$ cat src/rtl/ov2640_config_sequencer.sv
// OV2640 power-up and register-table sequencer.
// Walks a command table and hands writes to an SCCB master.
module ov2640_config_sequencer #(
    parameter int CLKS_PER_MS = 50000,
    parameter int PWRUP_MS    = 2,
    parameter int BOOT_MS     = 5,
    parameter int AW          = 8
) (
    input  logic          clk,
    input  logic          rst_n,
    input  logic          resend,
    output logic [AW-1:0] cmd_addr,
    input  logic [15:0]   cmd_data,
    output logic          sccb_send,
    output logic [7:0]    sccb_rega,
    output logic [7:0]    sccb_value,
    input  logic          sccb_taken,
    output logic          config_finished,
    output logic          cam_reset,
    output logic          cam_pwdn
);

    localparam int PW_CYC = PWRUP_MS * CLKS_PER_MS;
    localparam int BT_CYC = BOOT_MS * CLKS_PER_MS;
    localparam int DL_MAX = 255 * CLKS_PER_MS;
    localparam int MAX_AB = (PW_CYC > BT_CYC) ? PW_CYC : BT_CYC;
    localparam int MAXC   = (MAX_AB > DL_MAX) ? MAX_AB : DL_MAX;
    localparam int CW     = $clog2(MAXC + 1);

    typedef enum logic [2:0] {
        PWRUP, BOOT, FETCH, WAIT_ROM, DECODE, SEND, DELAY, DONE
    } state_t;

    state_t        state;
    logic [CW-1:0] cnt;
    logic          pending;
    logic          is_end;
    logic          is_dly;
    logic          adv;
    logic          to_done;
    logic          restart;

    // Decide whether this cycle advances, finishes or restarts the table.
    always_comb begin
        is_end  = (cmd_data == 16'hFFFF);
        is_dly  = (cmd_data[15:8] == 8'hFE);
        adv     = 1'b0;
        to_done = 1'b0;
        restart = 1'b0;
        if (state == SEND && sccb_taken)
            adv = 1'b1;
        if (state == DELAY && cnt == CW'(1))
            adv = 1'b1;
        if (state == DECODE && is_dly && cmd_data[7:0] == 8'h00)
            adv = 1'b1;
        if (state == DECODE && is_end)
            to_done = 1'b1;
        if (adv && cmd_addr == '1)
            to_done = 1'b1;
        if (to_done && (pending || resend))
            restart = 1'b1;
        if (state == DONE && resend)
            restart = 1'b1;
    end

    // Main sequencer with registered outputs.
    always_ff @(posedge clk or negedge rst_n) begin
        if (!rst_n) begin
            state           <= PWRUP;
            cnt             <= '0;
            cmd_addr        <= '0;
            sccb_send       <= 1'b0;
            sccb_rega       <= 8'h00;
            sccb_value      <= 8'h00;
            config_finished <= 1'b0;
            cam_pwdn        <= 1'b1;
            cam_reset       <= 1'b0;
            pending         <= 1'b0;
        end else begin
            if (restart)
                pending <= 1'b0;
            else if (resend && state != DONE)
                pending <= 1'b1;

            if (restart) begin
                state           <= FETCH;
                cmd_addr        <= '0;
                cnt             <= '0;
                sccb_send       <= 1'b0;
                config_finished <= 1'b0;
            end else if (to_done) begin
                state           <= DONE;
                cnt             <= '0;
                sccb_send       <= 1'b0;
                config_finished <= 1'b1;
            end else if (adv) begin
                state     <= FETCH;
                cnt       <= '0;
                sccb_send <= 1'b0;
                cmd_addr  <= cmd_addr + 1'b1;
            end else begin
                case (state)
                    PWRUP: begin
                        if (cnt == CW'(PW_CYC - 1)) begin
                            cnt       <= '0;
                            cam_pwdn  <= 1'b0;
                            cam_reset <= 1'b1;
                            state     <= BOOT;
                        end else begin
                            cnt <= cnt + 1'b1;
                        end
                    end
                    BOOT: begin
                        if (cnt == CW'(BT_CYC - 1)) begin
                            cnt      <= '0;
                            cmd_addr <= '0;
                            state    <= FETCH;
                        end else begin
                            cnt <= cnt + 1'b1;
                        end
                    end
                    FETCH:    state <= WAIT_ROM;
                    WAIT_ROM: state <= DECODE;
                    DECODE: begin
                        if (is_dly) begin
                            cnt   <= CW'(cmd_data[7:0]) * CW'(CLKS_PER_MS);
                            state <= DELAY;
                        end else begin
                            sccb_rega  <= cmd_data[15:8];
                            sccb_value <= cmd_data[7:0];
                            sccb_send  <= 1'b1;
                            state      <= SEND;
                        end
                    end
                    DELAY:   cnt <= cnt - 1'b1;
                    default: ;
                endcase
            end
        end
    end

endmodule

$ cat config.mk
export PLATFORM = ihp-sg13g2
export DESIGN_NAME = ov2640_config_sequencer
export DESIGN_NICKNAME = d
export VERILOG_FILES = /design/src/rtl/ov2640_config_sequencer.sv
export SDC_FILE = /design/constraint.sdc
export NUM_CORES = 1
export LEC_CHECK = 0
export ABC_AREA = 1
export BUFFER_PORTS_ARGS = -buffer_cell sg13g2_buf_2
export CORE_MARGIN = 25
export CORE_UTILIZATION = 60
export DETAILED_ROUTE_END_ITERATION = 12
export PLACE_DENSITY = 0.87
export SYNTH_ARGS = -nofsm -noshare
export SYNTH_HDL_FRONTEND = slang
export SYNTH_SLANG_ARGS = --single-unit
$ cat constraint.sdc
create_clock -name clk -period 5.27 [get_ports clk]
set_clock_uncertainty 0.1 [all_clocks]
set_input_delay 0.7905 -clock clk [delete_from_list [all_inputs] [get_ports clk]]
set_output_delay 0.7905 -clock clk [all_outputs]
set_load 0.02 [all_outputs]
Word-level counts from Yosys, hierarchy flattened
Index checks and enable logic that the tools add are counted.
Widths: inputs -> output; s select.
{ "word_totals": {"in_bits": 20, "register_bits": 56, "output_inout_bits": 28} }
{ "classes": {"muxes": 35, "eq_ne": 19, "mul": 1, "bitwise_logic": 4, "n_addsub": 3, "reduce_logical": 25} }
{ "ops": {"columns": ["op", "n"], "rows": [
  ["$mux 24", 6],
  ["$pmux 24 s4", 1],
  ["$mux 8", 5],
  ["$add 24x1->24 const B", 1],
  ["$eq 24x1->1 const B", 1],
  ["$eq 24x17->1 const B", 1],
  ["$eq 24x18->1 const B", 1],
  ["$sub 24x1->24 const B", 1],
  ["$mul 8x12->20 const B", 1],
  ["$eq 16x16->1 const B", 1],
  ["$eq 8x8->1 const B", 2],
  ["$mux 1", 16],
  ["$mux 3", 5],
  ["$ne 5x5->1 const B", 3],
  ["$pmux 3 s5", 1],
  ["$eq 3x3->1 const B", 4],
  ["$reduce_and 5->1", 2],
  ["$logic_and 1x1->1", 9],
  ["$add 8x1->8 const B", 1],
  ["$logic_not 8->1", 1],
  ["$reduce_bool 8->1", 1],
  ["$reduce_bool 7->1", 1],
  ["$eq 3x2->1 const B", 2],
  ["$reduce_and 3->1", 2],
  ["other kinds (12)", 18]
]} }

Depth between registers and ports, before layout
Gate-level depths: netlist of run 1.
{ "depth": {"ltp_word": 12, "ltp_mapped": 25, "depth_no_buf": 24} }

Worst setup path before layout of run 1
No wires, ideal clock.
{ "synth_path": {"path_kind": "input to register", "from": "input cmd_data[3]", "to": "register cnt[21]", "stages": 23, "arrival_time_ps": 2277, "setup_slack_ps": 2776, "path_cell_list": "buf_8 nand2_2 inv_1 nor2_1 a21oi_1 xnor2_1 xnor2_1 nor2_1 inv_1 nand2_1 nand2_2 nor2_1 nand2_1 nand2_1 nand2_1 nand2_2 nand2_1 nand2_1 nor2_1 nand2b_1 nand2_1 nand2_1 nand2_1"} }
{ "synth_via": {"elab_chain_len": 10} }
{ "synth_rtl": {"columns": ["item", "line", "source"], "rows": [
  ["start: declaration", "13", "input logic [15:0] cmd_data,"],
  ["parallel branches: the longest is 10 deep, another holds $mul 8x12->20", null, null],
  ["end signal: assignment", "110", "cnt <= cnt + 1'b1;"],
  ["end signal: assignment", "119", "cnt <= cnt + 1'b1;"],
  ["end signal: assignment", "126", "cnt <= CW'(cmd_data[7:0]) * CW'(CLKS_PER_MS);"],
  ["end: declaration", "35", "logic [CW-1:0] cnt;"]
]} }
Parallel ways; which one is timed is not known. The select of a mux whose other input is x is not followed.
A chain may end at the register's enable or synchronous reset.

Worst setup path after layout of run 1
{ "layout_path": {"from": "register state[2]", "to": "register cnt[19]"} }
{ "layout_via": {"elab_chain_len": 12} }
{ "layout_rtl": {"columns": ["item", "line", "source"], "rows": [
  ["start: declaration", "34", "state_t state;"],
  ["start signal: assignment", "69", "state <= PWRUP;"],
  ["start signal: assignment", "86", "state <= FETCH;"],
  ["start signal: assignment", "92", "state <= DONE;"],
  ["$eq 3x3->1", "50", "if (state == SEND && sccb_taken)"],
  ["$logic_and 1x1->1", "50", null],
  ["$mux 1", "50", null],
  ["$mux 1", "52", "if (state == DELAY && cnt == CW'(1))"],
  ["$mux 1", "54", "if (state == DECODE && is_dly && cmd_data[7:0] == 8'h00)"],
  ["$logic_and 1x1->1", "58", "if (adv && cmd_addr == '1)"],
  ["$mux 1", "58", null],
  ["$logic_and 1x1->1", "60", "if (to_done && (pending || resend))"],
  ["$mux 1", "60", null],
  ["$mux 1", "62", "if (state == DONE && resend)"],
  ["$ne 5x5->1 (no line) or $reduce_bool 7->1 (tied branches)", null, null],
  ["$reduce_and 2->1 (no line)", null, null]
]} }
Parallel ways exist; a longest one is shown, timed or not.

==> results.md, run 1 <==
* Status: finished, final reports clean
* Die Footprint at 31030 um^2
* Drt via density at 6.393
* Grt peak-use layer: Metal2
* Metal2 wire length at 10290 um
* Fin. Hold Viols at 0
* Port Buffer Count at between 40 and 50
* Syn. warnings at 1
* Final wirelength at 20230 um
* Clock Path Buffers at 2
* Crit end category: flop
* Share of layout cells above drive strength 1 at around an eighth
* Initial drt markers at 544
* Synthesized cell area at 9547 um^2
* Average size of a mapped cell at 11.53 um^2
* DR pass1 iterations at 5
* Distinct cells, synth at 32
* # hold bufs at CTS at 0
* Leakage at about 370 nW
* Slowest stage delay, CP at 0.38 ns
* Worst-path fanout max at 8
* Peak VDD IR at a little over 7000 uV
* FP Rows at 32
* Tmin final at approximately 3 ns
* Syn-to-layout area delta at 3.991%
* Power Density at 201.1 nW/um^2
* Worst hold path type: flop to flop
* Internal at around 0.0012 W
* Synth area leader: dfrbpq_1
* Metal4 routed WL at roughly 1500 um
* Hold Path Sink: cam_reset
* Flop-to-flop setup slack at 2.34 ns
* GR Util Metal3 at between 10% and 20%
* Post-route DRC at 0
* Part of the power in the clock network at 7.7%
* Fillers at ~820
* Part of the power in combinational logic at 47.9%
* Post-synth net total at 848
* PostCTS Resize Cnt at 0
* Routed len/inst at 22.83 um
* Metal4 Track Usage GR at 0.2590%
* Fin. max-slew vios at 0
* Most common cell on crit path: o21ai_1
* Sequential group share of total power at 44.4%
* Reg2reg start: state[2]
* Rel. slew slack at 83.51%
* Hold path start: cam_reset
* CP max-delay cell: nor2_1
* Io pins at 48
* Share of the synthesized area in the top cell type at 28.74%
* Worst-Skew Late Latency at 0.25 ns
* Finish-stage setup viols at 0
* Die outline width at 176.1 um
* Post-CTS Setup Inserts at 0
* Sw Pwr at approximately 0.00081 W
* N_taps at 0
* Die height at 176.1 um
* H-tree Lvls at 3
* Clk pin slew, worst setup/hold paths at 0.05 ns
* RD Place Congestion at 0.5089
* CTS Root Cell: buf_4
* Main flop type after synthesis: dfrbpq_1
* Final worst path period share at a little under three fifths
* Commonest cells post-synth: nand2_1, inv_1, nor2_1
* Starting Density at 63.00%
* CTS sink cnt at 56
* RSZ-0062 raised after global routing: no
* Largest net degree at the start of global routing at 9
* Final ANT Viol Nets at 0
* Number of global-route vias before repair at 5396
* WP data required at 5.28 ns
* MaxCap Viol Count at 0
* Grt Metal2 use at 23.37%
* Hold Path Depth at 1
* Pins over their fanout limit at 0
* GRT Util Overall at 8.863%
* DR WL Metal3 at approximately 8500 um
* Detailed Place HPWL at around 17000 um
* Crit Path Class: flop to flop
* Final setup TNS at 0 ns
* Worst setup SP type: flop
* R2R Path End: cnt[19]
* Switching Fraction at 40.46%
* Top-count cell post-synth: nand2_1
* Seq cells post-synth at 56
* Post-Route Utilization at ~66%
* Vias at 5664
* Achievable Freq at 0.3412 GHz
* Reg2Reg Depth at 16
* Antenna diodes at 0
* Crit path DAT at 2.94 ns
* Register area share after synthesis at 28.74%
* CTS tree: built
* Remaining global-route overflow at 0
* First-pass GRT wire length at 33360 um
* Worst slew pin tran at 0.4134 ns
* Critical Path, Cell by Cell: inv_2 > nor2_2 > inv_1 > nor2_1 > nand4_1 > o21ai_1 > a21oi_1 > o21ai_1 > inv_1 > nand2_2 > nor2_1 > nand2_1 > and2_1 > buf_1 > nand2_1 > o21ai_1
* Synth area leaders: dfrbpq_1, nand2_1, o21ai_1
* Initial antenna violation count at 0
* Core footprint at 15150 um^2
* Synth Instances at 828
* Cts bufs inserted at 9
* Layout net count at 908
worst max path at each step:
| stage | from | slack [ns] | to | cells after the start |
|---|---|---|---|---|
| 2_1_floorplan | cmd_data[3] | 2.78 | cnt[21] | 23 |
| 3_3_place_gp | cmd_data[3] | 2.32 | cnt[23] | 20 |
| 3_5_place_dp | cmd_data[5] | 2.22 | cnt[20] | 22 |
| 4_1_cts | state[2] | 2.45 | cnt[19] | 16 |
| 5_1_grt | state[2] | 2.10 | cmd_addr[1] | 19 |
| 6_report | state[2] | 2.34 | cnt[19] | 16 |
registers in the layout, summed over array words and instances, names as in the netlist, 3 cells and up:
signal	cells
sccb_rega	8
sccb_value	8
cnt	24
state	3
cmd_addr	8
layout make-up:
cell class                 instances  area [um^2]  share of cell area (%)
timing repair buffer              76        636.9                   6.414
multi-input combinational        629         5768                   58.10
inverter                         116        649.6                   6.542
clock buffer                       9        130.6                   1.316
sequential                        56         2743                   27.63
routing by layer:
metal | share of wire, % | up-vias
Metal1 | - | 2817
Metal2 | 51 | 2552
Metal3 | 42 | 291
Metal4 | 7.2 | 4
Metal5 | 0.030 | -
worst max-delay path, delay by kind of cell, from the launching register on:
kind / cells / cell delay (ns)
AOI/OAI and AO/OA: 4 / 0.52
buffers and inverters: 4 / 0.58
DFF: 1 / 0.26
and+or+nand+nor: 8 / 1.35
placed cells by master, fill, tap and decap left out, drive strengths merged:
| cell type | n |
|---|---|
| a22oi | 11 |
| and2 | 3 |
| nor4 | 6 |
| nor3 | 20 |
| nor2b | 8 |
| and3 | 2 |
| a21o | 3 |
| xnor2 | 35 |
| nand4 | 12 |
| buf | 85 |
| a21oi | 55 |
| nand2b | 19 |
| o21ai | 70 |
| a221oi | 1 |
| inv | 116 |
| xor2 | 11 |
| nand2 | 194 |
| dfrbpq | 56 |
| nand3 | 62 |
| nand3b | 9 |
| nor2 | 101 |
| mux2 | 7 |
through the flow:
stage,instance area (um^2),hold WS [ns],instances,worst slack [ns],power [W]
6_report,9928,0.1908,886,2.339,0.001997
5_1_grt,9928,0.2112,886,2.103,0.002135
4_1_cts,9928,0.1977,886,2.446,0.001985
3_5_place_dp,9798,0.1815,877,2.217,0.001832
3_3_place_gp,9798,0.1758,877,2.319,0.001796
2_1_floorplan,9547,0.2022,828,2.776,0.001607
cells by family (layout without fill, tap and decap cells):
| kind of cell | Yosys count | count (layout) | share of synthesized area, % |
|---|---|---|---|
| AOI/OAI and AO/OA | 140 | 140 | 13.74 |
| buffers and inverters | 143 | 201 | 10.85 |
| xor gates and xnor gates | 46 | 46 | 6.994 |
| and+or+nand+nor | 436 | 436 | 38.35 |
| DFF | 56 | 56 | 28.74 |
| muxes | 7 | 7 | 1.330 |
power groups by stage:
stage,combinational (W),sequential [W],clock [W]
2_1_floorplan,0.000706,0.000901,0
3_3_place_gp,0.000910,0.000886,0
3_5_place_dp,0.000939,0.000893,0
4_1_cts,0.000944,0.000885,0.000157
5_1_grt,0.00106,0.000899,0.000172
6_report,0.000956,0.000887,0.000153
Note: power is estimated with default switching activity, not from simulation.
==> inputs of run 2 (changes only) <==
==> constraint.sdc (replaced) <==
create_clock -name clk -period 2.8 [get_ports clk]
set_clock_uncertainty 0.1 [all_clocks]
set_input_delay 0.42 -clock clk [delete_from_list [all_inputs] [get_ports clk]]
set_output_delay 0.42 -clock clk [all_outputs]
set_load 0.02 [all_outputs]
==> run 2 against run 1 <==
Non-clock buffer count grew 5. Sequential share of layout area shrank 0.11 points. Maximum frequency grew 17%. Via count shrank 1.5%. Worst hold slack lost 0.0028 ns. Largest power group unchanged.
==> results.md, run 2 (synthesis gave the netlist of run 1 again) <==
* Status: finished, final reports clean
* Placed instance count at 882 (+0.57%)
* # hold bufs at CTS at 0 (unchanged)
* Final worst path period share at 89.21% (+34 points)
* Tmin final at 2.498 ns (-0.4328 ns)
* Port Buffer Count at 47 (unchanged)
* MaxCap Viol Count at 0 (unchanged)
* Worst-Skew Late Latency at 0.24 ns (about the same)
* Antenna diodes at 0 (unchanged)
* DR WL Metal3 at 8230 um (-3.0%)
* Metal4 routed WL at 1362 um (-6.3%)
* PostCTS Resize Cnt at 0 (unchanged)
* Largest net degree at the start of global routing at 9 (unchanged)
* Rel. slew slack at 83.12% (-0.40 points)
* Worst setup SP type: flop
* Pins over their fanout limit at 0 (unchanged)
* Share of layout cells above drive strength 1 at 12.35% (+0.16 points)
* Part of the power in the clock network at 7.5% (-0.2 points)
* WP data required at 2.81 ns (-2.47 ns)
* Routed len/inst at 21.92 um (-4.0%)
* Cts bufs inserted at 9 (unchanged)
* Most frequent cells in the layout: nand2_1, inv_1, nor2_1
* Part of the power in combinational logic at 48.3% (+0.4 points)
* RD Place Congestion at 0.5349 (+5.1%)
* GRT Util Overall at 8.484% (-0.38 points)
* GR Util Metal3 at 12.77% (-0.26 points)
* Worst slew pin tran at 0.4233 ns (+0.009903 ns)
* Metal4 Track Usage GR at 0.3310% (+0.072 points)
* Initial antenna violation count at 0 (unchanged)
* Final Cell Area at 9968 um^2 (+0.40%)
* Final wirelength at 19530 um (-3.5%)
* First-pass GRT wire length at 31750 um (-4.8%)
* Power Density at 377.4 nW/um^2 (+88%)
* Io pins at 48 (unchanged)
* Clock Path Buffers at 2 (unchanged)
* Final setup TNS at 0 ns (unchanged)
* Finish-stage setup viols at 0 (unchanged)
* Remaining global-route overflow at 0 (unchanged)
* Switching Fraction at 40.27% (-0.19 points)
* CTS Root Cell: buf_4
* CTS sink cnt at 56 (unchanged)
* RSZ-0062 raised after global routing: no
* Clk pin slew, worst setup/hold paths at 0.05 ns (about the same)
* Internal at 0.002246 W (+89%)
* Commonest non-fill, non-tap cell in the layout: nand2_1
* Fin cells at 891 (+0.56%)
* Drt via density at 6.259 (-2.1%)
* Initial drt markers at 465 (-15%)
* Crit end category: flop
* Sw Pwr at 0.001515 W (+88%)
* Number of global-route vias before repair at 5261 (-2.5%)
* Starting Density at 63.00% (unchanged)
* Syn-to-layout area delta at 4.409%
* Grt peak-use layer: Metal2
* Peak VDD IR at 7877 uV (+12%)
* Vias at 5577 (-1.5%)
* FP Rows at 32 (unchanged)
* CTS tree: built
* Fin. max-slew vios at 0 (unchanged)
* Biggest register: cnt
* Worst-path fanout max at 8 (unchanged)
* N_taps at 0 (unchanged)
* Achievable Freq at 0.4003 GHz (+17%)
* Fin. Hold Viols at 0 (unchanged)
* Die Footprint at 31030 um^2 (unchanged)
* DR pass1 iterations at 4 (-1)
* Post-CTS Setup Inserts at 0 (unchanged)
* Post-route DRC at 0 (unchanged)
* Die height at 176.1 um (unchanged)
* Grt Metal2 use at 21.90% (-1.5 points)
* Sequential group share of total power at 44.2% (-0.2 points)
* Leakage at 369.7 nW (+0.29%)
* Worst hold path type: flop to flop
* Crit Path Class: flop to flop
* Metal2 wire length at 9922 um (-3.5%)
* Max FFs per register at 24 (unchanged)
* Core footprint at 15150 um^2 (unchanged)
* Layout net count at 913 (+0.55%)
* Crit path DAT at 2.50 ns (-0.44 ns)
* Detailed Place HPWL at 16160 um (-3.7%)
* Post-DP Area at 9838 um^2 (+0.41%)
* H-tree Lvls at 3 (unchanged)
* Final ANT Viol Nets at 0 (unchanged)
* Die outline width at 176.1 um (unchanged)
run 2: cell types whose count changed in the layout (fill, tap and decap cells not counted):
cell | before | now
buf_1 | 29 | 32
buf_2 | 47 | 49
run 2: per-stage QoR:
step | total power (W) | utilization, % | setup slack (ns) | hold slack [ns]
2_1_floorplan | 0.003024 | - | 0.6763 | 0.2022
3_3_place_gp | 0.003392 | 64.92 | 0.3216 | 0.1746
3_5_place_dp | 0.003458 | 64.92 | 0.2240 | 0.1752
4_1_cts | 0.003744 | 65.78 | 0.3757 | 0.1915
5_1_grt | 0.004013 | 65.78 | 0.08017 | 0.1989
6_report | 0.003762 | 65.78 | 0.3022 | 0.1880
run 2: power by group through the flow:
stage	logic, W	registers [W]	clock network (W)
6_report	0.00182	0.00166	0.000284
5_1_grt	0.00200	0.00169	0.000323
4_1_cts	0.00179	0.00166	0.000294
3_5_place_dp	0.00178	0.00167	0
3_3_place_gp	0.00173	0.00167	0
2_1_floorplan	0.00133	0.00170	0
run 2: layout make-up:
class | count | area, um^2
Timing Repair Buffer | 81 | 676.8
Inverter | 116 | 649.6
Fill cell | 808 | 5186
Sequential cell | 56 | 2743
Clock buffer | 9 | 130.6
Multi-Input combinational cell | 629 | 5768
run 2: path summary, 6_finish.rpt:
kind                       startpoint       endpoint  slack (ns)  cells past startpoint
hold reg to reg             cam_reset      cam_reset        0.19                      1
setup / recovery             state[2]        cnt[19]        0.30                     14
max in group asynchronous       rst_n       state[1]        1.53                      4
hold / removal              cam_reset      cam_reset        0.19                      1
min in group asynchronous       rst_n  sccb_value[0]        0.34                      1
setup reg to reg             state[2]        cnt[19]        0.30                     14
run 2: critical path, stage by stage (launching register included):
cell and delay (ns):
dfrbpq_1 0.26, inv_2 0.09, nor2_2 0.15, inv_1 0.18, nor2_1 0.14, nand4_1 0.16, o21ai_1 0.20, a21oi_1 0.13
inv_1 0.19, nor2_1 0.14, nand2_1 0.10, and2_1 0.23, buf_2 0.18, nand2_1 0.07, o21ai_1 0.04
run 2: routing by layer:
| layer | up-vias | part of all wire, % |
|---|---|---|
| Metal1 | 2840 | - |
| Metal2 | 2483 | 51 |
| Metal3 | 252 | 42 |
| Metal4 | 2 | 7.0 |
| Metal5 | - | 0.082 |
==> inputs of run 3 (changes only) <==
--- a/config.mk
+++ b/config.mk
@@ -10,7 +10,7 @@
 export CORE_MARGIN = 25
 export CORE_UTILIZATION = 60
 export DETAILED_ROUTE_END_ITERATION = 12
-export PLACE_DENSITY = 0.87
+export PLACE_DENSITY = 0.76
 export SYNTH_ARGS = -nofsm -noshare
 export SYNTH_HDL_FRONTEND = slang
 export SYNTH_SLANG_ARGS = --single-unit
==> constraint.sdc (replaced) <==
create_clock -name clk -period 2.8 [get_ports clk]
set_clock_uncertainty 0.1 [all_clocks]
set_input_delay 0.42 -clock clk [delete_from_list [all_inputs] [get_ports clk]]
set_output_delay 0.42 -clock clk [all_outputs]
set_load 0.05 [all_outputs]
==> run 3 against run 2 <==
Worst hold slack worse by 0.0013 ns. Die area stayed put. Core utilization hardly changed. Critical path type unchanged. Via count is 1.7% lower. Cell count is 0.11% lower. Non-clock buffer count is 1 lower. Combinational power is 8% higher. Largest cell class unchanged. Critical path depth is 2 higher. Register-to-register slack worse by 0.05 ns. Final area hardly changed. Maximum frequency is 1.8% lower. Total power is 4.3% higher.
==> results.md, run 3 (synthesis gave the netlist of run 1 again) <==
* Max FFs per register at 24 (unchanged)
* Final setup TNS at 0 ns (unchanged)
* CTS tree: built
* Worst Setup EP: cnt[12]
* Status: finished, final reports clean
* Most common cell on crit path: o21ai_1
* Drt via density at 6.160 (-1.6%)
* Io pins at 48 (unchanged)
* Finish-stage setup viols at 0 (unchanged)
* Die outline width at 176.1 um (unchanged)
* Critical Path, Cell by Cell: inv_2 > nor2_2 > inv_1 > nor2_1 > nand4_1 > o21ai_1 > a21oi_1 > o21ai_1 > inv_1 > nand2_2 > nor2_1 > nand2_1 > and2_1 > buf_2 > nand2_1 > o21ai_1
* Core footprint at 15150 um^2 (unchanged)
* Fin cells at 890 (-0.11%)
* R2R Path End: cnt[12]
* Crit path DAT at 2.54 ns (+0.04 ns)
* Antenna diodes at 0 (unchanged)
* Number of global-route vias before repair at 5266 (+0.095%)
* CTS sink cnt at 56 (unchanged)
* N_taps at 0 (unchanged)
* Rel. slew slack at 83.99% (+0.87 points)
* Port Buffer Count at 47 (unchanged)
* GRT Util Overall at 8.636% (+0.15 points)
* Clk pin slew, worst setup/hold paths at 0.05 ns (about the same)
* Worst-Skew Late Latency at 0.24 ns (about the same)
* CP max-delay cell: dfrbpq_1
* Flop-to-flop setup slack at 0.26 ns (-0.05 ns)
* Commonest non-fill, non-tap cell in the layout: nand2_1
* Crit end category: flop
* CTS Root Cell: buf_4
* Post-route DRC at 0 (unchanged)
* Largest net degree at the start of global routing at 9 (unchanged)
* Achievable Freq at 0.3930 GHz (-1.8%)
* Die Footprint at 31030 um^2 (unchanged)
* MaxCap Viol Count at 0 (unchanged)
* Reg2Reg Depth at 16 (+2)
* Placed instance count at 881 (-0.11%)
* Final wirelength at 19850 um (+1.6%)
* Post-CTS Setup Inserts at 0 (unchanged)
* Leakage at 360.9 nW (-2.4%)
* Pins over their fanout limit at 0 (unchanged)
* Peak VDD IR at 10810 uV (+37%)
* Setup WS pre-CTS at 0.2067 ns (-0.01735 ns)
* Tmin final at 2.545 ns (+0.04694 ns)
* Worst slew pin tran at 0.4014 ns (-0.02191 ns)
* WP data required at 2.80 ns (about the same)
* PostCTS Resize Cnt at 0 (unchanged)
* Worst hold path type: flop to flop
* Worst setup SP type: flop
* CP startpoint: state[2]
* DR pass1 iterations at 5 (+1)
* Initial antenna violation count at 0 (unchanged)
* Die height at 176.1 um (unchanged)
* Final ANT Viol Nets at 0 (unchanged)
* Clock Path Buffers at 2 (unchanged)
* Share of layout cells above drive strength 1 at 12.36% (+0.014 points)
* First-pass GRT wire length at 32040 um (+0.91%)
* Fin. max-slew vios at 0 (unchanged)
* Most frequent cells in the layout: nand2_1, inv_1, nor2_1
* Detailed Place HPWL at 16290 um (+0.83%)
* RSZ-0062 raised after global routing: no
* Vias at 5482 (-1.7%)
* Power Density at 393.9 nW/um^2 (+4.4%)
* Fin. Hold Viols at 0 (unchanged)
* Routed len/inst at 22.30 um (+1.7%)
* H-tree Lvls at 3 (unchanged)
* Syn-to-layout area delta at 4.333% (about the same)
* Initial drt markers at 374 (-20%)
* Slack of the critical path at 0.2552 ns (-0.04694 ns)
* Worst-path fanout max at 8 (unchanged)
* Layout net count at 912 (-0.11%)
* Starting Density at 63.00% (unchanged)
* Remaining global-route overflow at 0 (unchanged)
* Reg2reg start: state[2]
* FP Rows at 32 (unchanged)
* # hold bufs at CTS at 0 (unchanged)
* RD Place Congestion at 0.5286 (-1.2%)
* Biggest register: cnt
* Crit Path Class: flop to flop
* Final worst path period share at 90.88% (+1.7 points)
* Slowest stage delay, CP at 0.26 ns (about the same)
* Cts bufs inserted at 9 (unchanged)
[run 3: area by class of cell]
cell class	instances	area, um^2
multi-input cells	629	5768
repair buffers	80	669.5
flip-flops and latches	56	2743
clock buffers	9	130.6
inverters	116	649.6
fillers	858	5193
[run 3: per-layer routing]
layer	part of all wire [%]	wire length (um)	global-route usage [%]
Metal2	52	10400	22.18
Metal3	42	8351	13.02
Metal4	5.5	1094	0.4173
Metal5	0	0	0
[run 3: worst max-delay path, delay by kind of cell, from the launching register on]
family | cells | cell delay, ns
AOI/OAI and AO/OA | 4 | 0.54
buffers and inverters | 4 | 0.55
and+or+nand+nor | 8 | 0.92
DFF | 1 | 0.26
[run 3: how the worst min path moves through the flow]
stage,to,start,cells after the start,slack (ns)
floorplan,cnt[13],cnt[13],2,0.20
global placement,cam_reset,cam_reset,1,0.17
detailed placement,cam_reset,cam_reset,1,0.18
CTS,cam_reset,cam_reset,1,0.19
global route,cam_reset,cam_reset,1,0.21
finish,cam_reset,cam_reset,1,0.19
[run 3: through the flow]
step	power, W	util (%)	hold WS [ns]	instance area (um^2)
2_1_floorplan	0.003187	-	0.2022	9547
4_1_cts	0.003923	65.73	0.1944	9961
5_1_grt	0.004195	65.73	0.2114	9961
3_3_place_gp	0.003583	64.87	0.1729	9830
6_report	0.003924	65.73	0.1867	9961
3_5_place_dp	0.003630	64.87	0.1800	9830
[run 3: where the power goes]
part | total (W) | internal [W] | switching (W)
logic | 0.00197 | 0.000630 | 0.00134
clock network | 0.000293 | 0.000119 | 0.000174
registers | 0.00166 | 0.00150 | 0.000157
total | 0.00392 | 0.00225 | 0.00168
